<file path="config.mk">
export PLATFORM = ihp-sg13g2
export DESIGN_NAME = counter_load_ctrl
export DESIGN_NICKNAME = d
export VERILOG_FILES = /design/src/rtl/counter_ctrl_pkg.sv /design/src/rtl/counter_ctrl_tally.sv /design/src/rtl/counter_load_ctrl.sv
export SDC_FILE = /design/constraint.sdc
export NUM_CORES = 1
export LEC_CHECK = 0
export BUFFER_PORTS_ARGS = -buffer_cell sg13g2_buf_2
export CAP_MARGIN = 30
export CORE_UTILIZATION = 30
export CTS_CLUSTER_DIAMETER = 200
export CTS_CLUSTER_SIZE = 6
export DETAILED_ROUTE_END_ITERATION = 16
export SLEW_MARGIN = 0
export SYNTH_ARGS = -nofsm -noshare
export SYNTH_HDL_FRONTEND = slang
export SYNTH_SLANG_ARGS = --single-unit
</file>
<file path="constraint.sdc">
create_clock -name Clk -period 0.8 [get_ports Clk]
set_input_delay 0.08 -clock Clk [delete_from_list [all_inputs] [get_ports Clk]]
set_output_delay 0.08 -clock Clk [all_outputs]
set_load 0.01 [all_outputs]
</file>
<file path="src/rtl/counter_ctrl_pkg.sv">
// counter_ctrl_pkg
//   Shared definitions for the counter load/sequencing controller:
//   FSM state encoding, default datapath width and reload tally width.
package counter_ctrl_pkg;

   typedef enum logic [1:0] {
      IDLE = 2'b00,
      LOAD = 2'b01,
      RUN  = 2'b10,
      DONE = 2'b11
   } state_t;

   localparam int DEFAULT_DATA_WIDTH = 8;
   localparam int TALLY_WIDTH        = 8;

endpackage : counter_ctrl_pkg

</file>
<file path="src/rtl/counter_ctrl_tally.sv">
// counter_ctrl_tally
//   Saturating event tally used to count done pulses since the last start.
//   Ports:
//     Clk    - rising-edge clock
//     RST_N  - asynchronous active-low reset (clears the tally)
//     clear  - synchronous clear; has priority over incr
//     incr   - add one to the tally unless it is already at its maximum
//     count  - current tally value
//     sat    - high while the tally sits at its maximum value
module counter_ctrl_tally
   import counter_ctrl_pkg::*;
(
   input  logic                   Clk,
   input  logic                   RST_N,
   input  logic                   clear,
   input  logic                   incr,
   output logic [TALLY_WIDTH-1:0] count,
   output logic                   sat
);

   localparam logic [TALLY_WIDTH-1:0] COUNT_MAX = '1;

   assign sat = (count == COUNT_MAX);

   always_ff @(posedge Clk or negedge RST_N) begin
      if (!RST_N) begin
         count <= '0;
      end else if (clear) begin
         count <= '0;
      end else if (incr && !sat) begin
         count <= count + 1'b1;
      end
   end

endmodule : counter_ctrl_tally

</file>
<file path="src/rtl/counter_load_ctrl.sv">
// counter_load_ctrl
//   Sequencing controller for a parallel-load up/down counter. Latches a
//   start configuration, loads the counter, enables it until carry/borrow
//   out, then pulses done and either returns to IDLE or reloads.
//   Optional feature macro: CNT_CTRL_RELOAD_TALLY_EN (adds a saturating
//   count of done pulses since the last accepted start).
//   Ports:
//     Clk, RST_N          - clock, asynchronous active-low reset
//     start_i, stop_i     - start request (IDLE only), abort request
//     cfg_preset_i        - preset value, latched on accepted start
//     cfg_dir_i           - direction, latched on start (1 = up)
//     cfg_auto_reload_i   - reload mode, latched on start (1 = reload)
//     cnt_value_i         - counter value, registered onto value_o
//     cnt_cout_i          - counter carry/borrow out (terminal count)
//     cnt_load_o, cnt_data_o, cnt_dir_o, cnt_en_o - counter controls
//     busy_o, done_o      - status: not IDLE, one-cycle terminal pulse
//     value_o             - cnt_value_i delayed by one cycle
//     reload_cnt_o, tally_sat_o - (macro only) done tally and saturation
module counter_load_ctrl
   import counter_ctrl_pkg::*;
#(
   parameter int DATA_WIDTH = DEFAULT_DATA_WIDTH
)
(
   input  logic                   Clk,
   input  logic                   RST_N,
   input  logic                   start_i,
   input  logic                   stop_i,
   input  logic [DATA_WIDTH-1:0]  cfg_preset_i,
   input  logic                   cfg_dir_i,
   input  logic                   cfg_auto_reload_i,
   input  logic [DATA_WIDTH-1:0]  cnt_value_i,
   input  logic                   cnt_cout_i,
   output logic                   cnt_load_o,
   output logic [DATA_WIDTH-1:0]  cnt_data_o,
   output logic                   cnt_dir_o,
   output logic                   cnt_en_o,
   output logic                   busy_o,
   output logic                   done_o,
   output logic [DATA_WIDTH-1:0]  value_o
`ifdef CNT_CTRL_RELOAD_TALLY_EN
   ,
   output logic [TALLY_WIDTH-1:0] reload_cnt_o,
   output logic                   tally_sat_o
`endif
);

   state_t                state;
   state_t                state_next;
   logic [DATA_WIDTH-1:0] preset_q;
   logic                  dir_q;
   logic                  auto_reload_q;
   logic                  busy;
   logic                  start_accept;

   assign start_accept = (state == IDLE) && start_i;

   // Next-state logic. stop_i wins over cnt_cout_i so an abort at terminal
   // count never produces a done pulse.
   always_comb begin
      // NOTE: default assigned first so every path drives state_next and
      // no latch is inferred.
      state_next = state;
      unique case (state)
         IDLE: if (start_i) state_next = LOAD;
         LOAD: state_next = stop_i ? IDLE : RUN;
         RUN: begin
            if (stop_i)          state_next = IDLE;
            else if (cnt_cout_i) state_next = DONE;
         end
         DONE: begin
            if (stop_i)             state_next = IDLE;
            else if (auto_reload_q) state_next = LOAD;
            else                    state_next = IDLE;
         end
         default: state_next = IDLE;
      endcase
   end

   // Moore outputs decoded from the state register only. Data and direction
   // are gated so every counter control reads 0 while IDLE.
   assign busy       = (state != IDLE);
   assign busy_o     = busy;
   assign cnt_load_o = (state == LOAD);
   assign cnt_en_o   = (state == RUN);
   assign cnt_data_o = busy ? preset_q : '0;
   assign cnt_dir_o  = busy & dir_q;

   // NOTE: non-blocking assignments for all registered state so every
   // flop samples pre-edge values regardless of statement order.
   always_ff @(posedge Clk or negedge RST_N) begin
      if (!RST_N) begin
         state         <= IDLE;
         preset_q      <= '0;
         dir_q         <= 1'b0;
         auto_reload_q <= 1'b0;
         done_o        <= 1'b0;
         value_o       <= '0;
      end else begin
         state   <= state_next;
         // done_o is registered but high exactly while the FSM sits in DONE.
         done_o  <= (state_next == DONE);
         value_o <= cnt_value_i;
         if (start_accept) begin
            preset_q      <= cfg_preset_i;
            dir_q         <= cfg_dir_i;
            auto_reload_q <= cfg_auto_reload_i;
         end
      end
   end

`ifdef CNT_CTRL_RELOAD_TALLY_EN
   // done_o is high for one cycle per terminal count, so it is the tally's
   // increment; a start clears the tally for the new run.
   counter_ctrl_tally u_tally (
      .Clk   (Clk),
      .RST_N (RST_N),
      .clear (start_accept),
      .incr  (done_o),
      .count (reload_cnt_o),
      .sat   (tally_sat_o)
   );
`endif

endmodule : counter_load_ctrl

</file>
After elaboration in Yosys (flattened, before gate mapping)

Cells that the tools add are included.

Logic and storage cells: 22
Register bits after elaboration: 21

Bitwise operators: 1
Muxes and demuxes: 8
Eq/ne operators: 4
Reduce and logical (&&, ||, !) cells: 3

Operators by type and width:

| operator                                                              | count |
|---|---|
| 2-bit two-way mux                                                     | 4 |
| 8-bit two-way mux                                                     | 1 |
| 2-bit case mux with 4 select lines                                    | 1 |
| 2-bit equality test, second input constant                            | 3 |
| 2-bit by 1-bit equality test with 1-bit output, second input constant | 1 |
| 2-bit zero test                                                       | 1 |
| 1-bit two-way mux                                                     | 2 |
| 2-bit nonzero test                                                    | 1 |
| 1-bit bitwise AND                                                     | 1 |
| 1-bit logical AND                                                     | 1 |

Logic depth before layout (Yosys ltp)

Gate-level depths: netlist (run 1).

Depth after elaboration: 4
Gate-level depth with buffers: 4
Mapped depth without buffers: 3

Worst setup path after synthesis (run 1)

No wires, ideal clock.

Path kind: flip-flop to flip-flop
From: register state[1]
To: register state[0]
Data arrival time: 0.583 ns
Cell stages (with the launch flop): 4
Setup time: 0.121 ns
Period minus slack after synthesis: 0.704 ns
Slack: 0.096 ns
Cells stage by stage: dfrbpq_1 > nor2b_1 > and3_1 > nand3b_1

Word-level cells in the longest chain between the ends: 2
Elaborated cells between the ends (all ways): 5
Those cells by class: 3 x eq/ne; 1 x mux; 1 x reduce/logical

Ends and longest elaborated chain:

| what                               | RTL line                 | source |
|---|---|---|
| from (decl)                        | counter_load_ctrl.sv:48  | `state_t state;` |
| from (signal assigned)             | counter_load_ctrl.sv:100 | `state <= state_next;` |
| 2-bit equality test                | --                       |  |
| named net cnt_en_o                 | counter_load_ctrl.sv:37  | `output logic cnt_en_o,` |
| 2-bit case mux with 4 select lines | counter_load_ctrl.sv:64  | `unique case (state)` |
| named net state_next[0]            | counter_load_ctrl.sv:49  | `state_t state_next;` |

The timed path passes the listed nets, and every way through them passes these cells.
A chain may end at the register's enable or synchronous reset.

Worst setup path after layout (run 1)

From: register state[0]
To: output cnt_data_o[1]

Word-level cells in the longest chain between the ends: 2

Ends and longest elaborated chain:

| what               | RTL line                | source |
|---|---|---|
| 2-bit nonzero test | counter_load_ctrl.sv:82 | `assign busy = (state != IDLE);` |
| 8-bit two-way mux  | counter_load_ctrl.sv:86 | `assign cnt_data_o = busy ? preset_q : '0;` |
| to (decl)          | counter_load_ctrl.sv:35 | `output logic [DATA_WIDTH-1:0] cnt_data_o,` |

Every way passes these cells.

==> results.sh, run 1 <==
export IMPL_status="finished, violations left"
export IMPL_failed_checks="setup timing"
export IMPL_reg2reg_slack_ns=0
export IMPL_place_ws_ns=0.0188
export IMPL_critical_path_startpoint_type="flop"
export IMPL_min_period_ns=0.823
export IMPL_drt_pass1_iterations=4
export IMPL_antenna_diode_count=0
export IMPL_drtIter0Drc=25
export IMPL_hold_violations=0
export IMPL_overflow=0
export IMPL_nNetsFinal=145
export IMPL_syn_area_um2=1420
export IMPL_maxCapViolCount=0
export IMPL_grt_pass1_vias=648
export IMPL_clock_skew_ns=0.00168
export IMPL_ir_drop_uv=8530
export IMPL_p_sw_frac=0.199
export IMPL_vias=574
export IMPL_gp_congestion=0.506
export IMPL_hold_end="preset_q[7]"
export IMPL_cts_tree="done"
export IMPL_hold_start="cfg_preset_i[7]"
export IMPL_tns_ns=-0.0824
export IMPL_hpwl_um=2390
export IMPL_rows=17
export IMPL_synthCells=53
export IMPL_cts_root_buffer="buf_2"
export IMPL_viasPerCell=4.67
export IMPL_die_area_um2=10800
export IMPL_cts_buffer_depth=2
export IMPL_timing_final_crit_share=1.03
export IMPL_wire_per_inst_um=24.5
export IMPL_p_seq_frac=0.586
export IMPL_yosys_top_cells_area="dfrbpq_1, mux2_1, nor2b_1"
export IMPL_hold_path_class="in -> reg"
export IMPL_drive_gt1_frac=0.537
export IMPL_holdPathStages=2
export IMPL_rr_worst_depth=5
export IMPL_finalSetupViolations=4
export IMPL_critPathCaptureType="output pin"
export IMPL_area_growth_pct=56.4
export IMPL_crit_required_ns=0.72
export IMPL_synth_top_cell_area_share=0.727
export IMPL_nWellTaps=0
export IMPL_fin_ws_ns=-0.0225
export IMPL_htreeDepth=2
export IMPL_start_util=0.323
export IMPL_cp_arrival_ns=0.74
export IMPL_numCtsBuffers=5
export IMPL_fp_dieW_um=104
export IMPL_internal_power_mw=2.46
export IMPL_antenna_found_initial=0
export IMPL_critical_path_class="reg -> out"
export IMPL_drt_total_wl_um=3010
export IMPL_ys_warn_count=1
export IMPL_die_h_um=104
export IMPL_drv_fanout=0
export IMPL_switchingPower_mw=0.609
export IMPL_syn_nets=76
export IMPL_synth_seq_cells=21
export IMPL_p_clk_frac=0.115
export IMPL_synthMostInstantiatedCell="dfrbpq_1"
export IMPL_grt_pass1_wl_um=4550
export IMPL_slew_violations=0
export IMPL_clk_latency_ns=0.19
export IMPL_max_slew_margin=0.955
export IMPL_cts_sinks=21
export IMPL_pin_count=44
export IMPL_crit_fanout=6
export IMPL_wl_metal2_um=1520
export IMPL_clk_pin_slew_worst_paths_ns=0.06
export IMPL_reg2reg_from="state[0]"
export IMPL_leakage_nw=154
export IMPL_cellPowerDensity_nw_per_um2=1380
export IMPL_max_slew_worst_pin_slew_ns=0.112
export IMPL_yosysUniqueCellTypes=12
export IMPL_grt_max_degree=9
export IMPL_grt_setup_unrepaired="yes"
export IMPL_post_synth_top_area_cell="dfrbpq_1"
export IMPL_fmax_ghz=1.22
export IMPL_synth_common_cells="dfrbpq_1, nor2b_1, mux2_1"
export IMPL_io_buffer_count=43
export IMPL_synth_main_ff_cell="dfrbpq_1"
export IMPL_seq_area_frac_synth=0.727
export IMPL_coreArea_um2=4380
export IMPL_drc=0
export IMPL_r2r_end="preset_q[0]"
export IMPL_metal3_length_um=1490
export IMPL_postRouteAntennaNets=0
export IMPL_p_comb_frac=0.299
export IMPL_grtUsageTotal=0.0407
export IMPL_syn_avg_cell_area_um2=26.7
export IMPL_wl_metal4_um=3
[critical path, stage by stage (launching register included)]
cell      delay, ns
dfrbpq_2       0.20
nor2_2         0.08
buf_8          0.09
buf_16         0.07
nor2b_2        0.03
buf_2          0.08
[per-layer routing]
metal	GRT usage	part of all wire	vias to the layer above
Metal2	0.101	0.51	242
Metal3	0.0666	0.49	4
Metal4	0	0.0010	0
Metal1	-	-	328
Metal5	0	0	-
[power by group through the flow]
stage	clock [mW]	sequential (mW)	combinational, mW
6_report	0.353	1.80	0.915
5_1_grt	0.403	1.81	0.986
4_1_cts	0.359	1.80	0.894
3_5_place_dp	0	1.82	0.661
3_3_place_gp	0	1.82	0.650
2_1_floorplan	0	1.80	0.378
[worst max-delay path by stage]
stage,from,endpoint,slack [ns],cells after the start
3_3_place_gp,state[1],dir_q,0.05,4
3_5_place_dp,state[1],cnt_data_o[1],0.02,5
2_1_floorplan,state[1],state[0],0.1,3
5_1_grt,state[0],cnt_data_o[3],-0.08,5
4_1_cts,state[1],cnt_data_o[1],-0.04,5
6_report,state[0],cnt_data_o[1],-0.02,5
[final cells by class]
class	count	area [µm²]
Sequential cell	21	1030
Timing Repair Buffer	64	724
Multi-Input combinational cell	28	372
Inverter	2	23.6
Clock buffer	5	45.4
Fill cell	245	2170
Clock inverter	3	16.3
[flip-flops by register name, summed over array words and instances, names as in the netlist]
signal         flops
done_o             1
dir_q              1
state              2
value_o            8
auto_reload_q      1
preset_q           8
[cell families after synthesis]
group / after synthesis / synth area share
AND/OR/NAND/NOR: 18 / 0.122
flip-flops: 21 / 0.727
multiplexers: 10 / 0.128
buffers and inverters: 4 / 0.0231
[placed cells by master (no fill, tap or decap)]
cell	instances
dfrbpq_1	19
buf_16	1
nand3b_1	1
inv_1	4
buf_8	3
mux2_1	10
buf_2	51
nor2_1	2
dfrbpq_2	2
and3_1	1
nand2_2	1
dlygate4sd3_1	9
buf_4	1
inv_8	1
buf_1	4
nand4_1	1
nor2b_2	5
nor2b_1	6
nor2_2	1
[through the flow]
step	hold slack [ns]	instances	util	cell area (µm²)	total power, mW
2_1_floorplan	0.112	53	-	1420	2.18
3_3_place_gp	0.172	100	0.420	1840	2.47
3_5_place_dp	0.171	100	0.420	1840	2.48
4_1_cts	0.0520	121	0.496	2170	3.05
5_1_grt	0.0507	123	0.505	2210	3.20
6_report	0.0729	123	0.505	2210	3.06
[what timing repair did]
| action | in CTS | in global routing |
|---|---|---|
| pin swaps | 2 | 2 |
| setup endpoints to repair | 12 | 20 |
| resized for setup | 15 | 5 |
| setup buffers | 4 | 2 |
| hold buffers | 9 | 0 |
| endpoints found under the hold margin | 9 | 0 |
No activity file was read; power rests on OpenSTA's default activity.
==> inputs of run 2 (changes only) <==
--- a/config.mk
+++ b/config.mk
@@ -11,7 +11,10 @@
 export CTS_CLUSTER_DIAMETER = 200
 export CTS_CLUSTER_SIZE = 6
 export DETAILED_ROUTE_END_ITERATION = 16
+export PLACE_DENSITY = 0.65
 export SLEW_MARGIN = 0
 export SYNTH_ARGS = -nofsm -noshare
 export SYNTH_HDL_FRONTEND = slang
+export SYNTH_HIERARCHICAL = 1
 export SYNTH_SLANG_ARGS = --single-unit
+export TNS_END_PERCENT = 1
==> results.sh, run 2 <==
export IMPL_metal3_length_um=1480
export IMPL_finalSetupViolations=5
export IMPL_wire_per_inst_um=24.3
export IMPL_failed_checks="setup timing"
export IMPL_synth_compound_area_frac=0
export IMPL_drt_pass1_iterations=4
export IMPL_layout_common_cells="buf_2, dfrbpq_1, mux2_1"
export IMPL_nNetsFinal=145
export IMPL_timing_final_crit_share=1.02
export IMPL_synth_mux_area_frac=0.128
export IMPL_drv_fanout=0
export IMPL_viasPerCell=4.71
export IMPL_r2r_end="preset_q[0]"
export IMPL_crit_fanout=6
export IMPL_reg2reg_from="state[0]"
export IMPL_grt_pass1_vias=646
export IMPL_area_growth_pct=53.3
export IMPL_fp_dieW_um=104
export IMPL_vias=579
export IMPL_postRouteAntennaNets=0
export IMPL_slew_violations=0
export IMPL_power_total_mw=3.00
export IMPL_yosys_top_cells_area="dfrbpq_1, mux2_1, nor2b_1"
export IMPL_clock_skew_ns=0.00161
export IMPL_synth_xor_area_frac=0
export IMPL_synth_main_ff_cell="dfrbpq_1"
export IMPL_clk_latency_ns=0.19
export IMPL_critPathCaptureType="output pin"
export IMPL_rr_worst_depth=5
export IMPL_syn_nets=76
export IMPL_hold_start="cnt_cout_i"
export IMPL_antenna_found_initial=0
export IMPL_yosys_area_share_simple=0.122
export IMPL_numCtsBuffers=5
export IMPL_die_area_um2=10800
export IMPL_yosysUniqueCellTypes=12
export IMPL_max_slew_margin=0.955
export IMPL_seqCellArea_um2=1030
export IMPL_die_h_um=104
export IMPL_syn_avg_cell_area_um2=26.7
export IMPL_seq_area_frac_synth=0.727
export IMPL_grt_setup_unrepaired="yes"
export IMPL_io_buffer_count=43
export IMPL_cts_sinks=21
export IMPL_gp_congestion=0.506
export IMPL_fill_cells=252
export IMPL_post_synth_top_area_cell="dfrbpq_1"
export IMPL_wl_metal2_um=1490
export IMPL_fin_ws_ns=-0.0177
export IMPL_hold_end="done_o"
export IMPL_nWellTaps=0
export IMPL_cts_tree="done"
export IMPL_leakage_nw=154
export IMPL_grtUsageTotal=0.0404
export IMPL_grt_max_degree=9
export IMPL_cp_arrival_ns=0.74
export IMPL_grt_pass1_wl_um=4530
export IMPL_pin_count=44
export IMPL_maxCapViolCount=0
export IMPL_synth_comb_area_leader="multiplexers"
export IMPL_drive_gt1_frac=0.520
export IMPL_max_slew_worst_pin_slew_ns=0.112
export IMPL_overflow=0
export IMPL_ys_warn_count=3
export IMPL_reg_top3="preset_q x8, value_o x8, state x2"
export IMPL_status="finished, violations left"
export IMPL_hold_path_class="in -> reg"
export IMPL_synth_common_cells="dfrbpq_1, nor2b_1, mux2_1"
export IMPL_cts_root_buffer="buf_2"
export IMPL_reg2reg_slack_ns=0.02
export IMPL_final_common_cell="buf_2"
export IMPL_synthMostInstantiatedCell="dfrbpq_1"
export IMPL_rows=17
export IMPL_antenna_diode_count=0
export IMPL_hpwl_um=2390
export IMPL_htreeDepth=2
export IMPL_critical_path_class="reg -> out"
export IMPL_wl_metal4_um=6
export IMPL_synthCells=53
export IMPL_cellPowerDensity_nw_per_um2=1380
export IMPL_syn_area_um2=1420
export IMPL_multi_input_area_um2=372
export IMPL_drtIter0Drc=17
export IMPL_synth_top_cell_area_share=0.727
export IMPL_crit_required_ns=0.72
export IMPL_hold_violations=0
export IMPL_synth_seq_cells=21
export IMPL_drc=0
export IMPL_critical_path_startpoint_type="flop"
export IMPL_fmax_ghz=1.22
export IMPL_cts_buffer_depth=2
export IMPL_drt_total_wl_um=2990
export IMPL_start_util=0.323
export IMPL_clk_pin_slew_worst_paths_ns=0.06
export IMPL_finalCoreUtilization=0.495
export IMPL_ir_drop_uv=7390
export IMPL_holdPathStages=2
export IMPL_coreArea_um2=4380
export IMPL_min_period_ns=0.818
export IMPL_fin_hold_ws_ns=0.0618
run 2: cell counts after synthesis:
No cell type changed its count.
run 2: worst max-delay path by stage:
stage,endpoint,slack (ns),start
2_1_floorplan,state[0],0.1,state[1]
3_3_place_gp,dir_q,0.05,state[1]
3_5_place_dp,cnt_data_o[1],0.02,state[1]
4_1_cts,cnt_data_o[1],-0.03,state[1]
5_1_grt,cnt_data_o[3],-0.07,state[0]
6_report,cnt_data_o[3],-0.02,state[0]
run 2: layout make-up:
type                    instances  share of cell area
inverters                       2             0.00502
repair buffers                 64               0.319
flip-flops and latches         21               0.476
multi-input cells              28               0.171
clock inverters                 3             0.00753
clock buffers                   5              0.0209
run 2: cells by family after synthesis:
| group | Yosys count |
|---|---|
| flip-flops | 21 |
| AND/OR/NAND/NOR | 18 |
| multiplexers | 10 |
| buffers and inverters | 4 |
run 2: where the power goes:
group          switching, mW  internal, mW
sequential            0.0741          1.72
combinational          0.299         0.552
clock                  0.217         0.136
run 2: stage by stage:
step | cells | setup TNS, ns | worst slack [ns] | instance area (µm²)
global route | 123 | -0.625 | -0.0717 | 2170
finish | 123 | -0.0743 | -0.0177 | 2170
CTS | 121 | -0.171 | -0.0329 | 2150
global placement | 100 | 0 | 0.0466 | 1840
detailed placement | 100 | 0 | 0.0188 | 1840
floorplan | 53 | 0 | 0.0963 | 1420
run 2: timing repair:
action                     in CTS  in global routing
hold buffers                    9                  0
resized for setup              11                  3
hold endpoints to repair        9                  0
pin swaps                       2                  2
setup buffers                   4                  2
setup endpoints to repair      12                 20
run 2: metal layers:
metal / track usage / part of all wire
Metal2: 0.0997 / 0.50
Metal3: 0.0663 / 0.50
Metal4: 0 / 0.0020
Metal5: 0 / 0
run 2: critical path: stages (launching register included):
cell and delay, ns:
dfrbpq_2 0.20, nor2_2 0.08, buf_8 0.09, buf_16 0.07
nor2b_1 0.03, buf_2 0.08
==> inputs of run 3 (changes only) <==
--- a/config.mk
+++ b/config.mk
@@ -5,13 +5,14 @@
 export SDC_FILE = /design/constraint.sdc
 export NUM_CORES = 1
 export LEC_CHECK = 0
+export ABC_AREA = 1
 export BUFFER_PORTS_ARGS = -buffer_cell sg13g2_buf_2
 export CAP_MARGIN = 30
 export CORE_UTILIZATION = 30
 export CTS_CLUSTER_DIAMETER = 200
 export CTS_CLUSTER_SIZE = 6
 export DETAILED_ROUTE_END_ITERATION = 16
-export PLACE_DENSITY = 0.65
+export PLACE_DENSITY = 0.64
 export SLEW_MARGIN = 0
 export SYNTH_ARGS = -nofsm -noshare
 export SYNTH_HDL_FRONTEND = slang
==> results.sh, run 3 <==
export IMPL_seq_area_frac_synth=0.683
export IMPL_fmax_ghz=1.21
export IMPL_gp_congestion=0.514
export IMPL_syn_area_um2=1510
export IMPL_drt_total_wl_um=3300
export IMPL_crit_required_ns=0.72
export IMPL_pin_count=44
export IMPL_clk_latency_ns=0.19
export IMPL_io_buffer_count=43
export IMPL_synth_top_cell_area_share=0.683
export IMPL_drv_fanout=0
export IMPL_post_synth_top_area_cell="dfrbpq_1"
export IMPL_fp_dieW_um=106
export IMPL_die_h_um=106
export IMPL_layout_common_cells="buf_2, nand2_1, dfrbpq_1"
export IMPL_rows=18
export IMPL_synth_main_ff_cell="dfrbpq_1"
export IMPL_fin_ws_ns=-0.0297
export IMPL_viasPerCell=4.83
export IMPL_antenna_diode_count=0
export IMPL_cts_buffer_depth=2
export IMPL_final_common_cell="buf_2"
export IMPL_placed_area_um2=1930
export IMPL_seqCellArea_um2=1030
export IMPL_hold_violations=0
export IMPL_synthMostInstantiatedCell="nand2_1"
export IMPL_postRouteAntennaNets=0
export IMPL_timing_final_crit_share=1.04
export IMPL_start_util=0.314
export IMPL_hold_path_class="in -> reg"
export IMPL_ir_drop_uv=10100
export IMPL_cts_tree="done"
export IMPL_cts_sinks=21
export IMPL_maxCapViolCount=0
export IMPL_cp_arrival_ns=0.75
export IMPL_clk_pin_slew_worst_paths_ns=0.04
export IMPL_critical_path_class="reg -> out"
export IMPL_cts_root_buffer="buf_4"
export IMPL_syn_nets=104
export IMPL_slowest_delay_ns=0.20
export IMPL_finalSetupViolations=10
export IMPL_vias=730
export IMPL_synth_common_cells="nand2_1, dfrbpq_1, nand3_1"
export IMPL_path_cells="nor2_2 -> buf_2 -> nor2b_1 -> buf_2"
export IMPL_cellPowerDensity_nw_per_um2=1320
export IMPL_yosysUniqueCellTypes=10
export IMPL_synth_seq_cells=21
export IMPL_drc=0
export IMPL_grt_max_degree=9
export IMPL_numCtsBuffers=5
export IMPL_fill_cells=303
export IMPL_grt_setup_unrepaired="yes"
export IMPL_area_growth_pct=49.4
export IMPL_wire_per_inst_um=21.9
export IMPL_ys_warn_count=3
export IMPL_failed_checks="setup timing"
export IMPL_overflow=0
export IMPL_grtUsageTotal=0.0450
export IMPL_die_area_um2=11200
export IMPL_nNetsFinal=173
export IMPL_drive_gt1_frac=0.430
export IMPL_min_period_ns=0.830
export IMPL_nWellTaps=0
export IMPL_status="finished, violations left"
export IMPL_slew_violations=0
export IMPL_grt_pass1_vias=838
export IMPL_yosys_top_cells_area="dfrbpq_1, nand2_1, nand3_1"
export IMPL_max_slew_worst_pin_slew_ns=0.214
export IMPL_hpwl_um=2590
export IMPL_fin_cells=151
export IMPL_grt_pass1_wl_um=5250
export IMPL_final_cell_area_um2=2250
export IMPL_drt_pass1_iterations=4
export IMPL_htreeDepth=2
export IMPL_multi_input_area_um2=441
export IMPL_syn_avg_cell_area_um2=18.6
export IMPL_drtIter0Drc=13
export IMPL_crit_top_cell="buf_2"
export IMPL_critical_path_startpoint_type="flop"
export IMPL_antenna_found_initial=0
export IMPL_leakage_nw=171
export IMPL_critPathCaptureType="output pin"
export IMPL_coreArea_um2=4800
export IMPL_dp_cells=130
export IMPL_clock_skew_ns=0.00461
export IMPL_synthCells=81
export IMPL_max_slew_margin=0.915
export IMPL_reg_top3="preset_q x8, value_o x8, state x2"
export IMPL_slowest_stage="dfrbpq_2"
export IMPL_crit_fanout=5
run 3: per-stage QoR:
stage,hold WS (ns),power [mW],TNS [ns],setup slack [ns],utilization
2_1_floorplan,0.112,2.09,0,0.186,-
3_3_place_gp,0.172,2.35,0,0.105,0.402
3_5_place_dp,0.171,2.36,0,0.0487,0.402
4_1_cts,0.0122,2.93,-0.398,-0.0485,0.460
5_1_grt,0.00811,3.14,-1.46,-0.115,0.469
6_report,0.0217,2.97,-0.185,-0.0297,0.469
run 3: logic make-up after synthesis:
| kind of cell | after synthesis | share of synthesized area |
|---|---|---|
| and+or+nand+nor | 51 | 0.273 |
| DFF | 21 | 0.683 |
| buffers and inverters | 9 | 0.0434 |
run 3: cell type report:
class | instances | area share
Multi-Input combinational cell | 51 | 0.196
Clock buffer | 5 | 0.0323
Inverter | 5 | 0.0121
Clock inverter | 3 | 0.00726
Sequential cell | 21 | 0.459
Timing Repair Buffer | 66 | 0.294
run 3: layer usage:
layer / share of wire / global-route usage / vias up / wire length (µm)
Metal5: 0 / 0 / - / 0
Metal4: 0.0039 / 0 / 0 / 13
Metal3: 0.52 / 0.0844 / 2 / 1720
Metal2: 0.48 / 0.0964 / 321 / 1570
Metal1: - / - / 407 / -
run 3: what timing repair did:
item / CTS / global route
hold endpoints to repair: 8 / 0
setup endpoints to repair: 10 / 23
cloned: 0 / 0
pin swaps: 1 / 1
resized for setup: 8 / 10
setup buffers: 4 / 1
hold buffers: 8 / 0
run 3: worst max-delay path: cells and delay by family, from the launching register on:
kind | cells | cell delay, ns
DFF | 1 | 0.20
and+or+nand+nor | 2 | 0.16
buffers and inverters | 2 | 0.21
run 3: final timing paths:
path | startpoint | endpoint | slack [ns] | depth (start not counted)
max in group asynchronous | RST_N | value_o[0] | 0.45 | 2
max | state[0] | cnt_dir_o | -0.03 | 4
max reg2reg | state[0] | preset_q[6] | 0.01 | 6
min in group asynchronous | RST_N | preset_q[3] | 0.07 | 1
min | stop_i | state[1] | 0.02 | 2
min reg2reg | preset_q[7] | preset_q[7] | 0.29 | 2
run 3: power by group:
part	total [mW]	internal [mW]	switching (mW)
clock network	0.472	0.241	0.230
registers	1.78	1.70	0.0727
logic	0.722	0.401	0.320
